--- config.mk ---
export PLATFORM = ihp-sg13g2
export DESIGN_NAME = uart_tx_hamming
export DESIGN_NICKNAME = d
export VERILOG_FILES = /design/src/rtl/uart_pkg.sv /design/src/rtl/hamming74_encoder.sv /design/src/rtl/uart_tx_hamming.sv
export SDC_FILE = /design/constraint.sdc
export NUM_CORES = 1
export LEC_CHECK = 0
export BUFFER_PORTS_ARGS = -buffer_cell sg13g2_buf_4
export CORE_ASPECT_RATIO = 1.25
export CORE_MARGIN = 20
export CORE_UTILIZATION = 38
export DETAILED_ROUTE_END_ITERATION = 16
export SETUP_SLACK_MARGIN = 0.05
export SLEW_MARGIN = 30
export SYNTH_ARGS = -nofsm -noshare
export SYNTH_HDL_FRONTEND = slang
export SYNTH_SLANG_ARGS = --single-unit
export TNS_END_PERCENT = 30
--- constraint.sdc ---
create_clock -name clk -period 1 [get_ports clk]
set_input_delay 0.1 -clock clk [delete_from_list [all_inputs] [get_ports clk]]
set_output_delay 0.1 -clock clk [all_outputs]
set_load 0.1 [all_outputs]
--- src/rtl/uart_pkg.sv ---
// uart_pkg: shared definitions for the Hamming(7,4) UART link (transmitter and receiver sides)
// Contents: HAMMING_W codeword width, state_t frame states IDLE/START/DATA/STOP,
//           parity functions p1/p2/p4 and the full codeword builder hamming_encode.
package uart_pkg;

    localparam int HAMMING_W = 7;

    typedef enum logic [1:0] {
        IDLE  = 2'd0,
        START = 2'd1,
        DATA  = 2'd2,
        STOP  = 2'd3
    } state_t;

    function automatic logic p1(input logic [3:0] d);
        return d[0] ^ d[1] ^ d[3];
    endfunction

    function automatic logic p2(input logic [3:0] d);
        return d[0] ^ d[2] ^ d[3];
    endfunction

    function automatic logic p4(input logic [3:0] d);
        return d[1] ^ d[2] ^ d[3];
    endfunction

    // bit i of the codeword is Hamming position i+1
    function automatic logic [HAMMING_W-1:0] hamming_encode(input logic [3:0] d);
        return {d[3], d[2], d[1], p4(d), d[0], p2(d), p1(d)};
    endfunction

endpackage

--- src/rtl/hamming74_encoder.sv ---
// hamming74_encoder: combinational Hamming(7,4) encoder
// Ports: data [3:0] nibble in (d3..d0), code [6:0] codeword out {d3,d2,d1,p4,d0,p2,p1}.
module hamming74_encoder
    import uart_pkg::*;
(
    input  logic [3:0]           data,
    output logic [HAMMING_W-1:0] code
);

    assign code = hamming_encode(data);

endmodule

--- src/rtl/uart_tx_hamming.sv ---
// uart_tx_hamming: UART transmitter sending one Hamming(7,4) codeword per frame
// Ports: clk, rst_n (async, active-low), ena (clock enable), data_in [3:0] + valid_in / ready_out
//        handshake, tx serial line (idle high), busy, tx_done (one-cycle frame-end pulse),
//        state_out [2:0] = {1'b0, state}.
// Frame: start bit (low), 7 codeword bits LSB first, STOP_BITS stop bits (high).
module uart_tx_hamming
    import uart_pkg::*;
#(
    parameter int CLKS_PER_BIT = 8,
    parameter int STOP_BITS    = 1
) (
    input  logic       clk,
    input  logic       rst_n,
    input  logic       ena,
    input  logic [3:0] data_in,
    input  logic       valid_in,
    output logic       ready_out,
    output logic       tx,
    output logic       busy,
    output logic       tx_done,
    output logic [2:0] state_out
);

    localparam int             SW        = $clog2(CLKS_PER_BIT) < 1 ? 1 : $clog2(CLKS_PER_BIT);
    localparam logic [SW-1:0]  SMP_LAST  = SW'(CLKS_PER_BIT - 1);
    localparam logic           STOP_LAST = 1'(STOP_BITS - 1);

    state_t                 state, state_nx;
    logic [SW-1:0]          smp, smp_nx;
    logic [2:0]             bit_cnt, bit_nx;
    logic                   stop_cnt, stop_nx;
    logic [HAMMING_W-1:0]   shift, shift_nx, cw;
    logic                   tx_nx, bit_end;

    hamming74_encoder u_enc (
        .data (data_in),
        .code (cw)
    );

    always_comb begin
        bit_end  = smp == SMP_LAST;
        state_nx = state;
        smp_nx   = (state == IDLE || bit_end) ? '0 : smp + 1'b1;
        bit_nx   = state == DATA ? bit_cnt + {2'b0, bit_end} : 3'd0;
        stop_nx  = state == STOP ? stop_cnt ^ bit_end : 1'b0;
        shift_nx = (state == DATA && bit_end) ? shift >> 1 : shift;
        // tx follows the current state, so the line lags the state by one enabled edge
        tx_nx    = state == START ? 1'b0 : state == DATA ? shift[0] : 1'b1;
        case (state)
            IDLE: begin
                if (valid_in) begin
                    state_nx = START;
                    shift_nx = cw;
                end
            end
            START:   if (bit_end) state_nx = DATA;
            DATA:    if (bit_end && bit_cnt == 3'd6) state_nx = STOP;
            default: if (bit_end && stop_cnt == STOP_LAST) state_nx = IDLE;
        endcase
    end

    always_ff @(posedge clk or negedge rst_n) begin
        if (!rst_n) begin
            state    <= IDLE;
            smp      <= '0;
            bit_cnt  <= '0;
            stop_cnt <= 1'b0;
            shift    <= '0;
            tx       <= 1'b1;
            tx_done  <= 1'b0;
        end else begin
            // the pulse clears on every edge, enabled or not
            tx_done <= 1'b0;
            if (ena) begin
                state    <= state_nx;
                smp      <= smp_nx;
                bit_cnt  <= bit_nx;
                stop_cnt <= stop_nx;
                shift    <= shift_nx;
                tx       <= tx_nx;
                tx_done  <= state == STOP && state_nx == IDLE;
            end
        end
    end

    assign ready_out = state == IDLE && ena;
    assign busy      = state != IDLE;
    assign state_out = {1'b0, state};

endmodule

# [Word-level counts from Yosys, hierarchy flattened]
# Index checks and enable logic that the tools add are counted.
# Widths: inputs -> output; s select.
[op_classes] add_sub_neg=2 eq_ne=5 n_mux=14 bitwise=8 n_reduce_logical=9
[ops] cell="$mux 7" count=3
[ops] cell="$mux 2" count=4
[ops] cell="$xor 1x1->1" count=7
[ops] cell="$eq 3x3->1 const B" count=2
[ops] cell="$mux 3" count=2
[ops] cell="$pmux 2 s3" count=1
[ops] cell="$logic_and 1x1->1" count=5
[ops] cell="$eq 2x2->1 const B" count=2
[ops] cell="$logic_not 2->1" count=2
[ops] cell="$mux 1" count=4
[ops] cell="$add 3x1->3" count=1
[ops] cell="$add 3x1->3 const B" count=1
[ops] cell="$eq 2x1->1 const B" count=1
[ops] cell="$reduce_bool 2->1" count=1
[ops] cell="$logic_or 1x1->1" count=1
[ops] cell="$not 1->1" count=1
[totals] register_bits=18 inputBits=8 output_inout_bits=7 wordCells=45

# [Depth between registers and ports, before layout]
# Gate-level depths: netlist of run 1.
[depth] depth_word=7 mapped_depth=5 ltp_nobuf=4

# [Hierarchy]
# From an unflattened synthesis of run 1, not the netlist that was laid out.
[unflattened] hier_cells=116 hier_area_um2=1857.9
[modules_own_cells] mod="uart_tx_hamming" n_inst=1 cells_each=107 area_per_inst_um2=1756.3 seq_area_each_um2=881.8
[modules_own_cells] mod="hamming74_encoder" n_inst=1 cells_each=9 area_per_inst_um2=101.6 seq_area_each_um2=0.0

# [Worst setup path before layout of run 1]
# Ideal clock, no wire load.
[synth_path] path_kind="register to output" startpoint="reg state[1]" endpoint="out ready_out" arrival_ps=1809 required_time_ps=900 setup_slack_ps=-909 path_stages_with_launch=5 n_path_buf=1 path_cell_list="dfrbpq_1 buf_2 nor2_2 inv_1 nor2_1"
[synth_between] elab_chain_len=2
[synth_rtl] item="start: declaration" line_no="uart_tx_hamming.sv:28" rtl="state_t state, state_nx;"
[synth_rtl] item="start signal: assignment" line_no="uart_tx_hamming.sv:75" rtl="state <= state_nx;"
[synth_rtl] item="$logic_not 2->1" line_no="uart_tx_hamming.sv:86" rtl="assign ready_out = state == IDLE && ena;"
[synth_rtl] item="$logic_and 1x1->1" line_no="uart_tx_hamming.sv:86"
[synth_rtl] item="end: declaration" line_no="uart_tx_hamming.sv:17" rtl="output logic ready_out,"
# No other way between the ends.

# [Worst setup path in the final report of run 1]
[layout_path] startpoint="reg state[1]" endpoint="reg shift[0]"
[layout_between] elab_chain_len=5 word_cells_on_any_way=6 cone_classes="eq/ne: 1; mux: 3; reduce/logical: 2"
[layout_rtl] item="$eq 2x2->1" line_no="uart_tx_hamming.sv:46" rtl="shift_nx = (state == DATA && bit_end) ? shift >> 1 : shift;"
[layout_rtl] item="$logic_and 1x1->1" line_no="uart_tx_hamming.sv:46"
[layout_rtl] item="$mux 7" line_no="uart_tx_hamming.sv:46"
[layout_rtl] item="$mux 7" line_no="uart_tx_hamming.sv:51" rtl="if (valid_in) begin"
[layout_rtl] item="$mux 7 *" line_no="uart_tx_hamming.sv:49" rtl="case (state)"
[layout_rtl] item="end signal: assignment" line_no="uart_tx_hamming.sv:79" rtl="shift <= shift_nx;"
[layout_rtl] item="end: declaration" line_no="uart_tx_hamming.sv:32" rtl="logic [HAMMING_W-1:0] shift, shift_nx, cw;"
# Every way passes the cells marked *; elsewhere a longest branch is shown, timed or not.
# A chain may end at the register's enable or synchronous reset.

==> results of run 1 <==
==> area by class of cell <==
cell class,count,area (sq um),share of cell area
clock inverters,2,10.9,0.00491
flip-flops and latches,18,891,0.402
inverters,12,78.0,0.0352
tie cells,1,7.26,0.00327
repair buffers,26,299,0.135
multi-input cells,78,851,0.384
clock buffers,6,79.8,0.0360
==> cell usage in the layout, fill, tap and decap left out, drive strengths merged <==
cell / count
and2: 2
nand2: 4
nand4: 1
a221oi: 7
and4: 3
nand3b: 2
dfrbpq: 18
xnor2: 4
nand2b: 1
o21ai: 5
nor2: 10
xor2: 2
and3: 1
or3: 2
nor2b: 4
inv: 14
tielo: 1
nand3: 1
a21oi: 7
nor3: 6
a21o: 4
buf: 32
a22oi: 1
nor4: 10
mux2: 1
==> metal layers <==
metal,wire length [um],global-route usage
Metal5,0,0
Metal4,78,0
Metal3,1450,0.0611
Metal2,1890,0.118
==> synthesized netlist by cell type (4+ instances only) <==
master    instances  area, sq um
xnor2_1           4         58.1
nor4_1           10          109
nor3_1            5         45.4
nor2_1            9         65.3
o21ai_1           5         45.4
inv_1            12         65.3
nand2_1           4         29.0
a21o_1            4         50.8
a221oi_1          7          102
a21oi_1           7         63.5
dfrbpq_1         18          882
==> power by group through the flow <==
stage	Clock (mW)	Sequential, mW	Combinational (mW)
2_1_floorplan	0	1.54	0.701
3_3_place_gp	0	1.46	0.969
3_5_place_dp	0	1.47	0.969
4_1_cts	0.386	1.46	0.990
5_1_grt	0.417	1.49	1.08
6_report	0.374	1.47	0.993
==> final timing paths <==
check	cells past startpoint	end	from	slack [ns]
min reg2reg	1	tx_done	stop_cnt	0.30
max	4	shift[0]	state[1]	0.09
min in group clk	3	shift[3]	data_in[2]	0.15
min	1	shift[1]	rst_n	0.09
max in group asynchronous	2	bit_cnt[2]	rst_n	0.61
max reg2reg	4	shift[0]	state[1]	0.09
==> sequential cells by signal (all words and copies together) (netlist names) <==
register / count
state: 2
stop_cnt: 1
shift: 7
bit_cnt: 3
tx: 1
tx_done: 1
smp: 3
==> through the flow <==
| stage | power (mW) | utilization | TNS [ns] | setup WS [ns] | instances |
|---|---|---|---|---|---|
| 6_report | 2.83 | 0.466 | 0 | 0.0908 | 143 |
| 4_1_cts | 2.83 | 0.463 | 0 | 0.0569 | 143 |
| 5_1_grt | 2.99 | 0.466 | 0 | 0.0338 | 143 |
| 3_5_place_dp | 2.44 | 0.440 | 0 | 0.0747 | 133 |
| 2_1_floorplan | 2.24 | - | -0.318 | -0.168 | 117 |
| 3_3_place_gp | 2.43 | 0.440 | 0 | 0.0896 | 133 |
==> cells by family after synthesis <==
family                 after synthesis
multiplexers                         1
buffers and inverters               20
AO/OA/AOI/OAI                       24
XOR/XNOR                             6
AND/OR/NAND/NOR                     47
other                                1
flip-flops                          18
==> repair_timing <==
item / in CTS / in global routing
gates resized for setup: 0 / 6
setup buffers: 2 / 0
pin swaps: 1 / 4
setup endpoints to repair: 1 / 9
==> metrics.md, run 1 <==
| Metric | Value |
|---|---|
| Initial antenna violation count | `0` |
| RSZ-0062 raised after global routing | `true` |
| All-layer global routing usage | `0.0428` |
| RD Place Congestion | `between 0.4 and 0.5` |
| Mux cell area share after synthesis | `0.00949` |
| Initial Utilization | `0.402` |
| XOR/XNOR share of the synthesized area | `0.0455` |
| Finished Cell Area | `roughly 0.0022 sq mm` |
| Pint | `around 1.9 mW` |
| Achievable frequency | `about 1100 MHz` |
| Clock-pin slew on the worst setup and hold paths | `0.04 ns` |
| Yosys reg bits | `18` |
| Largest net degree at the start of global routing | `9` |
| Net Sw Frac | `0.332` |
| Via count | `~900` |
| Psw | `approximately 0.94 mW` |
| Bufs and invs on worst path | `1` |
| Final setup viols | `0` |
| Relative slew slack | `0.908` |
| Antenna violation net count after detailed routing | `0` |
| # DRC | `0` |
| CP arrival | `between 0.9 and 1 ns` |
| Drt first pass iters | `4` |
| Min Clock Period, post-route | `approximately 0.9 ns` |
| Core area | `between 0.004 and 0.005 sq mm` |
| TAP cells | `0` |
| Nets | `150` |
| Mapped cell area | `roughly 0.0019 sq mm` |
| Syn-to-layout area delta | `15.9%` |
| H-tree Lvls | `2` |
| Die Span X | `103 um` |
| Post-synth cell types | `30` |
| Final period utilization | `0.909` |
| Slowest CP cell | `dfrbpq_2` |
| Compound-Gate Fraction of Synth Area | `0.142` |
| Maxcap violations | `0` |
| Register share of total power | `0.517` |
| Status | `complete, no violations` |
| Clock latency on the worst-skew pair | `approximately 0.19 ns` |
| Clk sinks | `18` |
| Synth Flop Type | `dfrbpq_1` |
| Largest family of logic cells by synthesized area | `simple AND/OR/NAND/NOR gates` |
| TritonCTS Buffers | `5` |
| Synth Warn # | `1` |
| Syn Inst Count | `roughly 120` |
| TritonCTS clock tree | `built` |
| IO buf count | `13` |
| Final Routed Wirelength | `about 3400 um` |
| Vias per cell | `about 6.4` |
| Root Driver | `buf_4` |
| Area of placed instances | `around 0.0021 sq mm` |
| WHS | `roughly 0.094 ns` |
| Max-slew violation count | `0` |
| Total congestion overflow | `0` |
| Number of global-route vias before repair | `951` |
| Hold-fix buffers, CTS | `0` |
| Fin. Hold Viols | `0` |
| Io pins | `15` |
| Wire per inst | `23.9 um` |
| Std-Cell Rows | `20` |
| Kind of critical path | `reg -> reg` |
| Worst setup EP type | `flop` |
| Simple-gate share of the synthesized area | `0.246` |
| First-pass GRT wire length | `approximately 5700 um` |
| Sequential area share after synthesis | `0.461` |
| CP Cell Sequence | `nor2_2, buf_1, a22oi_1, a221oi_1` |
| Hold Crit Class | `in -> async` |
| Share of post-route cells with drive strength above 1 | `0.224` |
| Max FO, Critical Path | `7` |
| Top cell family by delay on the critical path | `compound AO/OA/AOI/OAI gates` |
| Kind of start point of the critical path | `flop` |
| Worst Tran Pin Value | `about 0.23 ns` |
| DIE AREA | `roughly 0.012 sq mm` |
| Clock buffer depth | `2` |
| Max stage delay on crit path | `about 0.21 ns` |
| Clock share of power | `0.132` |
| Clock Skews | `0.00652 ns` |
| Pwr dens | `about 1300 mW/mm^2` |
| Chip height | `119 um` |
| ANT cells | `0` |
| Leak | `between 150 and 200 nW` |
| Comb power frac | `0.350` |
| Mean Syn Cell Area | `16.3 sq um` |
| Post-DP HPWL | `about 2600 um` |
| Worst EP required | `~1.1 ns` |
| Syn Nets | `between 100 and 150` |
| Max-fanout violation count | `0` |
| Maximum vdd drop | `between 0.004 and 0.005 V` |
| DRT iter0 DRCs | `46` |
| Filler cell count | `slightly below 300` |
Note: power is estimated with default switching activity, not from simulation.
==> inputs of run 2 (changes only) <==
--- a/config.mk
+++ b/config.mk
@@ -5,7 +5,7 @@
 export SDC_FILE = /design/constraint.sdc
 export NUM_CORES = 1
 export LEC_CHECK = 0
-export BUFFER_PORTS_ARGS = -buffer_cell sg13g2_buf_4
+export BUFFER_PORTS_ARGS = -buffer_cell sg13g2_buf_2
 export CORE_ASPECT_RATIO = 1.25
 export CORE_MARGIN = 20
 export CORE_UTILIZATION = 38
==> run 2 against run 1 <==
Net effect:
- non-clock buffer count rose by 5
- clock power hardly changed
- global-route usage about the same
- die area unchanged
- design area is 0.49% higher
- fmax shrank 0.98%
- largest power group unchanged
==> metrics.md, run 2 (synthesized netlist as in run 1, its figures left out) <==
| Metric | Value |
|---|---|
| Status | `complete, no violations` |
| Nets | `between 150 and 200` |
| Via count | `around 930` |
| Worst Tran Pin Value | `0.241 ns` |
| Clock Skews | `0.00663 ns` |
| Clock-pin slew on the worst setup and hold paths | `roughly 0.04 ns` |
| Grt Metal2 use | `0.116` |
| Kind of start point of the critical path | `flop` |
| Std-Cell Rows | `20` |
| Share of post-route cells with drive strength above 1 | `0.209` |
| # DRC | `0` |
| First-pass GRT wire length | `roughly 5700 um` |
| Worst setup EP type | `output port` |
| Metal3 Usage GRT | `0.0605` |
| Relative slew slack | `0.904` |
| Kind of critical path | `reg -> out` |
| Crit Reg-Reg Startpoint | `state[1]` |
| Hold Crit Class | `in -> async` |
| Final setup TNS | `0 ns` |
| Min Clock Period, post-route | `between 0.9 and 1 ns` |
| Filler cell count | `290` |
| All-layer global routing usage | `0.0425` |
| Core area | `approximately 0.0048 sq mm` |
| TAP cells | `0` |
| Leak | `~170 nW` |
| Worst R2R Setup Slack | `~0.1 ns` |
| Most frequent cells in the layout | `buf_1, dfrbpq_1, buf_2, inv_1, nor4_1` |
| Root Driver | `buf_4` |
| Max-fanout violation count | `0` |
| Io pins | `15` |
| Layout Utilization | `0.469` |
| GR Metal4 Demand/Resource | `0.00161` |
| Biggest register | `shift` |
| Largest net degree at the start of global routing | `9` |
| TritonCTS Buffers | `5` |
| CP arrival | `0.82 ns` |
| Total congestion overflow | `0` |
| ANT cells | `0` |
| Maxcap violations | `0` |
| RD Place Congestion | `around 0.47` |
| Worst setup path startpoint | `state[1]` |
| Max FO, Critical Path | `6` |
| Max reg flops | `7` |
| Die Span X | `roughly 100 um` |
| Max-slew violation count | `0` |
| Maximum vdd drop | `~0.0045 V` |
| Vias per cell | `~6.3` |
| Top flop regs | `shift (7), bit_cnt (3), smp (3)` |
| Fin. Hold Viols | `0` |
| Chip height | `approximately 120 um` |
| Antenna violation net count after detailed routing | `0` |
| RSZ-0062 raised after global routing | `true` |
| Final Routed Wirelength | `3510 um` |
| Initial Utilization | `0.402` |
| DRT iter0 DRCs | `67` |
| Pwr dens | `roughly 1300 mW/mm^2` |
| Final setup viols | `0` |
| Syn-to-layout area delta | `16.5%` |
| Most common cell after layout, fill and taps aside | `buf_1` |
| Final period utilization | `0.918` |
| TritonCTS clock tree | `built` |
| Achievable frequency | `1090 MHz` |
| Clock buffer depth | `2` |
| Wire per inst | `around 24 um` |
| H-tree Lvls | `2` |
| Drt first pass iters | `4` |
| Clock latency on the worst-skew pair | `0.19 ns` |
| DIE AREA | `roughly 0.012 sq mm` |
| Number of global-route vias before repair | `944` |
| GR peak layer | `Metal2` |
| Initial antenna violation count | `0` |
| Clk sinks | `18` |
| IO buf count | `13` |
| Worst EP required | `approximately 0.90 ns` |
| Post-DP HPWL | `2680 um` |
run 2: cell types whose count changed in the layout (fill, tap and decap cells not counted), sizes merged:
cell,change
buf,+5
run 2: worst max-delay path, cell delays in order (launching register included):
cell and delay (ns):
dfrbpq_2 0.21, nor2_2 0.10, buf_8 0.10, inv_8 0.02, nor2_2 0.08, buf_16 0.11
run 2: metrics by stage:
stage	instances	worst slack (ns)	instance area [sq um]	hold WS, ns	power [mW]
finish	148	0.0818	2230	0.112	2.87
global route	148	0.0296	2230	0.108	3.02
CTS	143	0.0603	2160	0.111	2.81
detailed placement	134	0.0595	2060	0.285	2.43
global placement	134	0.0928	2060	0.284	2.41
floorplan	117	-0.168	1950	0.197	2.24
run 2: final timing paths:
check                            end  cells past startpoint
hold reg to reg              tx_done                      1
max in group asynchronous   state[0]                      2
setup reg to reg            shift[1]                      4
hold / removal                    tx                      1
min in group clk              smp[2]                      3
setup / recovery           ready_out                      5
run 2: area by class of cell:
cell class	instances	area (sq um)	share of cell area
multi-input cells	78	851	0.382
clock buffers	6	79.8	0.0358
repair buffers	31	312	0.140
tie cells	1	7.26	0.00326
flip-flops and latches	18	889	0.399
clock inverters	2	10.9	0.00489
inverters	12	78.0	0.0350
run 2: where the power goes:
part	switching, mW	internal (mW)
combinational	0.644	0.396
clock	0.172	0.201
sequential	0.148	1.31
total	0.964	1.91
run 2: what timing repair did:
item,4_1_cts,5_1_grt
setup buffers,1,5
pin swaps,1,5
resized for setup,1,6
hold buffers,0,0
endpoints found under the setup margin,2,11
run 2: layer usage:
metal / wire (um) / vias up
Metal5: 0 / -
Metal2: 1990 / 429
Metal3: 1410 / 13
Metal4: 104 / 0
Metal1: - / 491
==> inputs of run 3 (changes only) <==
--- a/config.mk
+++ b/config.mk
@@ -10,7 +10,7 @@
 export CORE_MARGIN = 20
 export CORE_UTILIZATION = 38
 export DETAILED_ROUTE_END_ITERATION = 16
-export SETUP_SLACK_MARGIN = 0.05
+export SETUP_SLACK_MARGIN = 0.3
 export SLEW_MARGIN = 30
 export SYNTH_ARGS = -nofsm -noshare
 export SYNTH_HDL_FRONTEND = slang
==> run 3 against run 2 <==
Net effect:
- cell count increased by 6.8%
- non-clock buffer count increased by 10
- critical path depth stayed put
- highest routed layer unchanged
==> metrics.md, run 3 (synthesized netlist as in run 1, its figures left out) <==
| Metric | Value |
|---|---|
| Filler cell count | `approximately 280` |
| Hold Crit Class | `in -> async` |
| Maximum vdd drop | `0.00963 V` |
| Most frequent cells in the layout | `buf_1, inv_1, dfrbpq_1, buf_2, nor4_1` |
| Maxcap violations | `0` |
| Relative slew slack | `0.900` |
| Most common cell after layout, fill and taps aside | `buf_1` |
| Worst flop-to-flop path endpoint | `shift[4]` |
| Initial Utilization | `0.402` |
| H-tree Lvls | `2` |
| Pwr dens | `approximately 1300 mW/mm^2` |
| Leak | `160 nW` |
| Total congestion overflow | `0` |
| Cell depth of the worst flop-to-flop path | `5` |
| Antenna violation net count after detailed routing | `0` |
| CP arrival | `roughly 0.81 ns` |
| Finished Cell Area | `approximately 0.0024 sq mm` |
| WHS | `around 0.11 ns` |
| Register share of total power | `0.461` |
| Final Routed Wirelength | `~3700 um` |
| Post-DP HPWL | `~2600 um` |
| Kind of start point of the critical path | `flop` |
| Min Clock Period, post-route | `0.913 ns` |
| Clock buffer depth | `2` |
| Crit Reg-Reg Startpoint | `state[0]` |
| Nets | `about 170` |
| Seq. cell area | `approximately 900 sq um` |
| Clock-pin slew on the worst setup and hold paths | `around 0.040 ns` |
| Final period utilization | `0.913` |
| Max reg flops | `7` |
| Number of global-route vias before repair | `just under 1000` |
| First-pass GRT wire length | `5990 um` |
| Metal3 Usage GRT | `0.0608` |
| Clock Skews | `0.00291 ns` |
| Fin. Hold Viols | `0` |
| Io pins | `15` |
| Pre-CTS WS | `between 0.06 and 0.07 ns` |
| Core area | `~0.0048 sq mm` |
| Pint | `about 2.1 mW` |
| Comb power frac | `0.417` |
| Max-slew violation count | `0` |
| Finished Layout Cells | `about 160` |
| Syn-to-layout area delta | `26.8%` |
| Worst setup EP type | `output port` |
| Std-Cell Rows | `20` |
| GR Metal4 Demand/Resource | `0` |
| Net Sw Frac | `0.327` |
| Max FO, Critical Path | `5` |
| Largest net degree at the start of global routing | `9` |
| All-layer global routing usage | `0.0447` |
| RSZ-0062 raised after global routing | `true` |
| Wire per inst | `between 20 and 25 um` |
| Status | `complete, no violations` |
| Placed Cells | `~130` |
| Clk sinks | `18` |
| Area of the multi-input gates | `approximately 860 sq um` |
| Root Driver | `buf_4` |
| Worst EP required | `0.90 ns` |
| Vias per cell | `about 6.2` |
| Worst Tran Pin Value | `roughly 0.25 ns` |
| Worst R2R Setup Slack | `0.11 ns` |
| Worst setup margin | `between 0.08 and 0.09 ns` |
| Worst setup path startpoint | `state[1]` |
| DRT iter0 DRCs | `69` |
| Initial antenna violation count | `0` |
| DIE AREA | `between 0.01 and 0.015 sq mm` |
| TritonCTS Buffers | `5` |
| TritonCTS clock tree | `built` |
| Design Power | `3.14 mW` |
| Chip height | `119 um` |
| Clock latency on the worst-skew pair | `approximately 0.19 ns` |
| Via count | `approximately 990` |
| ANT cells | `0` |
| TAP cells | `0` |
| Biggest register | `shift` |
| Grt Metal2 use | `0.128` |
| Area of placed instances | `approximately 0.0021 sq mm` |
| # DRC | `0` |
| Kind of critical path | `reg -> out` |
| Psw | `~1.0 mW` |
| Clock share of power | `0.122` |
| Share of post-route cells with drive strength above 1 | `0.228` |
| RD Place Congestion | `roughly 0.47` |
| Max-fanout violation count | `0` |
| Drt first pass iters | `4` |
| IO buf count | `13` |
| Critical path capture point | `ready_out` |
| Die Span X | `roughly 100 um` |
| Achievable frequency | `~1100 MHz` |
| Top flop regs | `shift (7), bit_cnt (3), smp (3)` |
| GR peak layer | `Metal2` |
| Final setup viols | `0` |
## run 3: changes by cell type in the layout (fill, tap and decap cells not counted)
cell and delta:
buf_1 +7, dfrbpq_1 -1, buf_4 +1, buf_2 -2
buf_16 +2, buf_8 +2, nor4_1 -1, dfrbpq_2 +1
nor4_2 +1
## run 3: routing by layer
layer / share of wire / up-vias / routed length [um]
Metal5: 0 / - / 0
Metal4: 0.023 / 0 / 85
Metal3: 0.39 / 23 / 1430
Metal2: 0.59 / 453 / 2190
Metal1: - / 510 / -
## run 3: timing repair
action / in CTS / in global routing
gates resized for setup: 13 / 7
hold buffers: 0 / 0
pin swaps: 7 / 4
endpoints found under the setup margin: 23 / 24
setup buffers: 13 / 3
## run 3: metrics by stage
step	TNS [ns]	utilization
global placement	0	0.434
CTS	0	0.494
global route	0	0.510
finish	0	0.510
floorplan	-0.318	-
detailed placement	0	0.434
## run 3: area by class of cell
class                      instances  share of cell area
inverter                          12              0.0322
multi-input combinational         78               0.355
sequential                        18               0.367
clock inverter                     2             0.00449
timing repair buffer              41               0.205
clock buffer                       6              0.0329
tie                                1             0.00299
## run 3: worst min path at each step
stage | startpoint | to | slack [ns] | depth (start not counted)
CTS | rst_n | tx | 0.11 | 1
finish | rst_n | bit_cnt[0] | 0.11 | 1
floorplan | rst_n | bit_cnt[0] | 0.20 | 0
detailed placement | stop_cnt | tx_done | 0.29 | 1
global route | rst_n | tx | 0.11 | 1
global placement | stop_cnt | tx_done | 0.28 | 1
## run 3: power groups by stage
stage	registers (mW)	clock network (mW)	logic (mW)
final	1.45	0.384	1.31
after global routing	1.48	0.414	1.41
after CTS	1.45	0.384	1.17
after detailed placement	1.46	0	0.963
after global placement	1.45	0	0.954
after floorplan	1.54	0	0.701
## run 3: critical path, cell delays in order (launching register included)
cell and delay (ns):
dfrbpq_2 0.21, nor2_2 0.10, buf_8 0.10, inv_8 0.02, nor2_2 0.08, buf_16 0.11
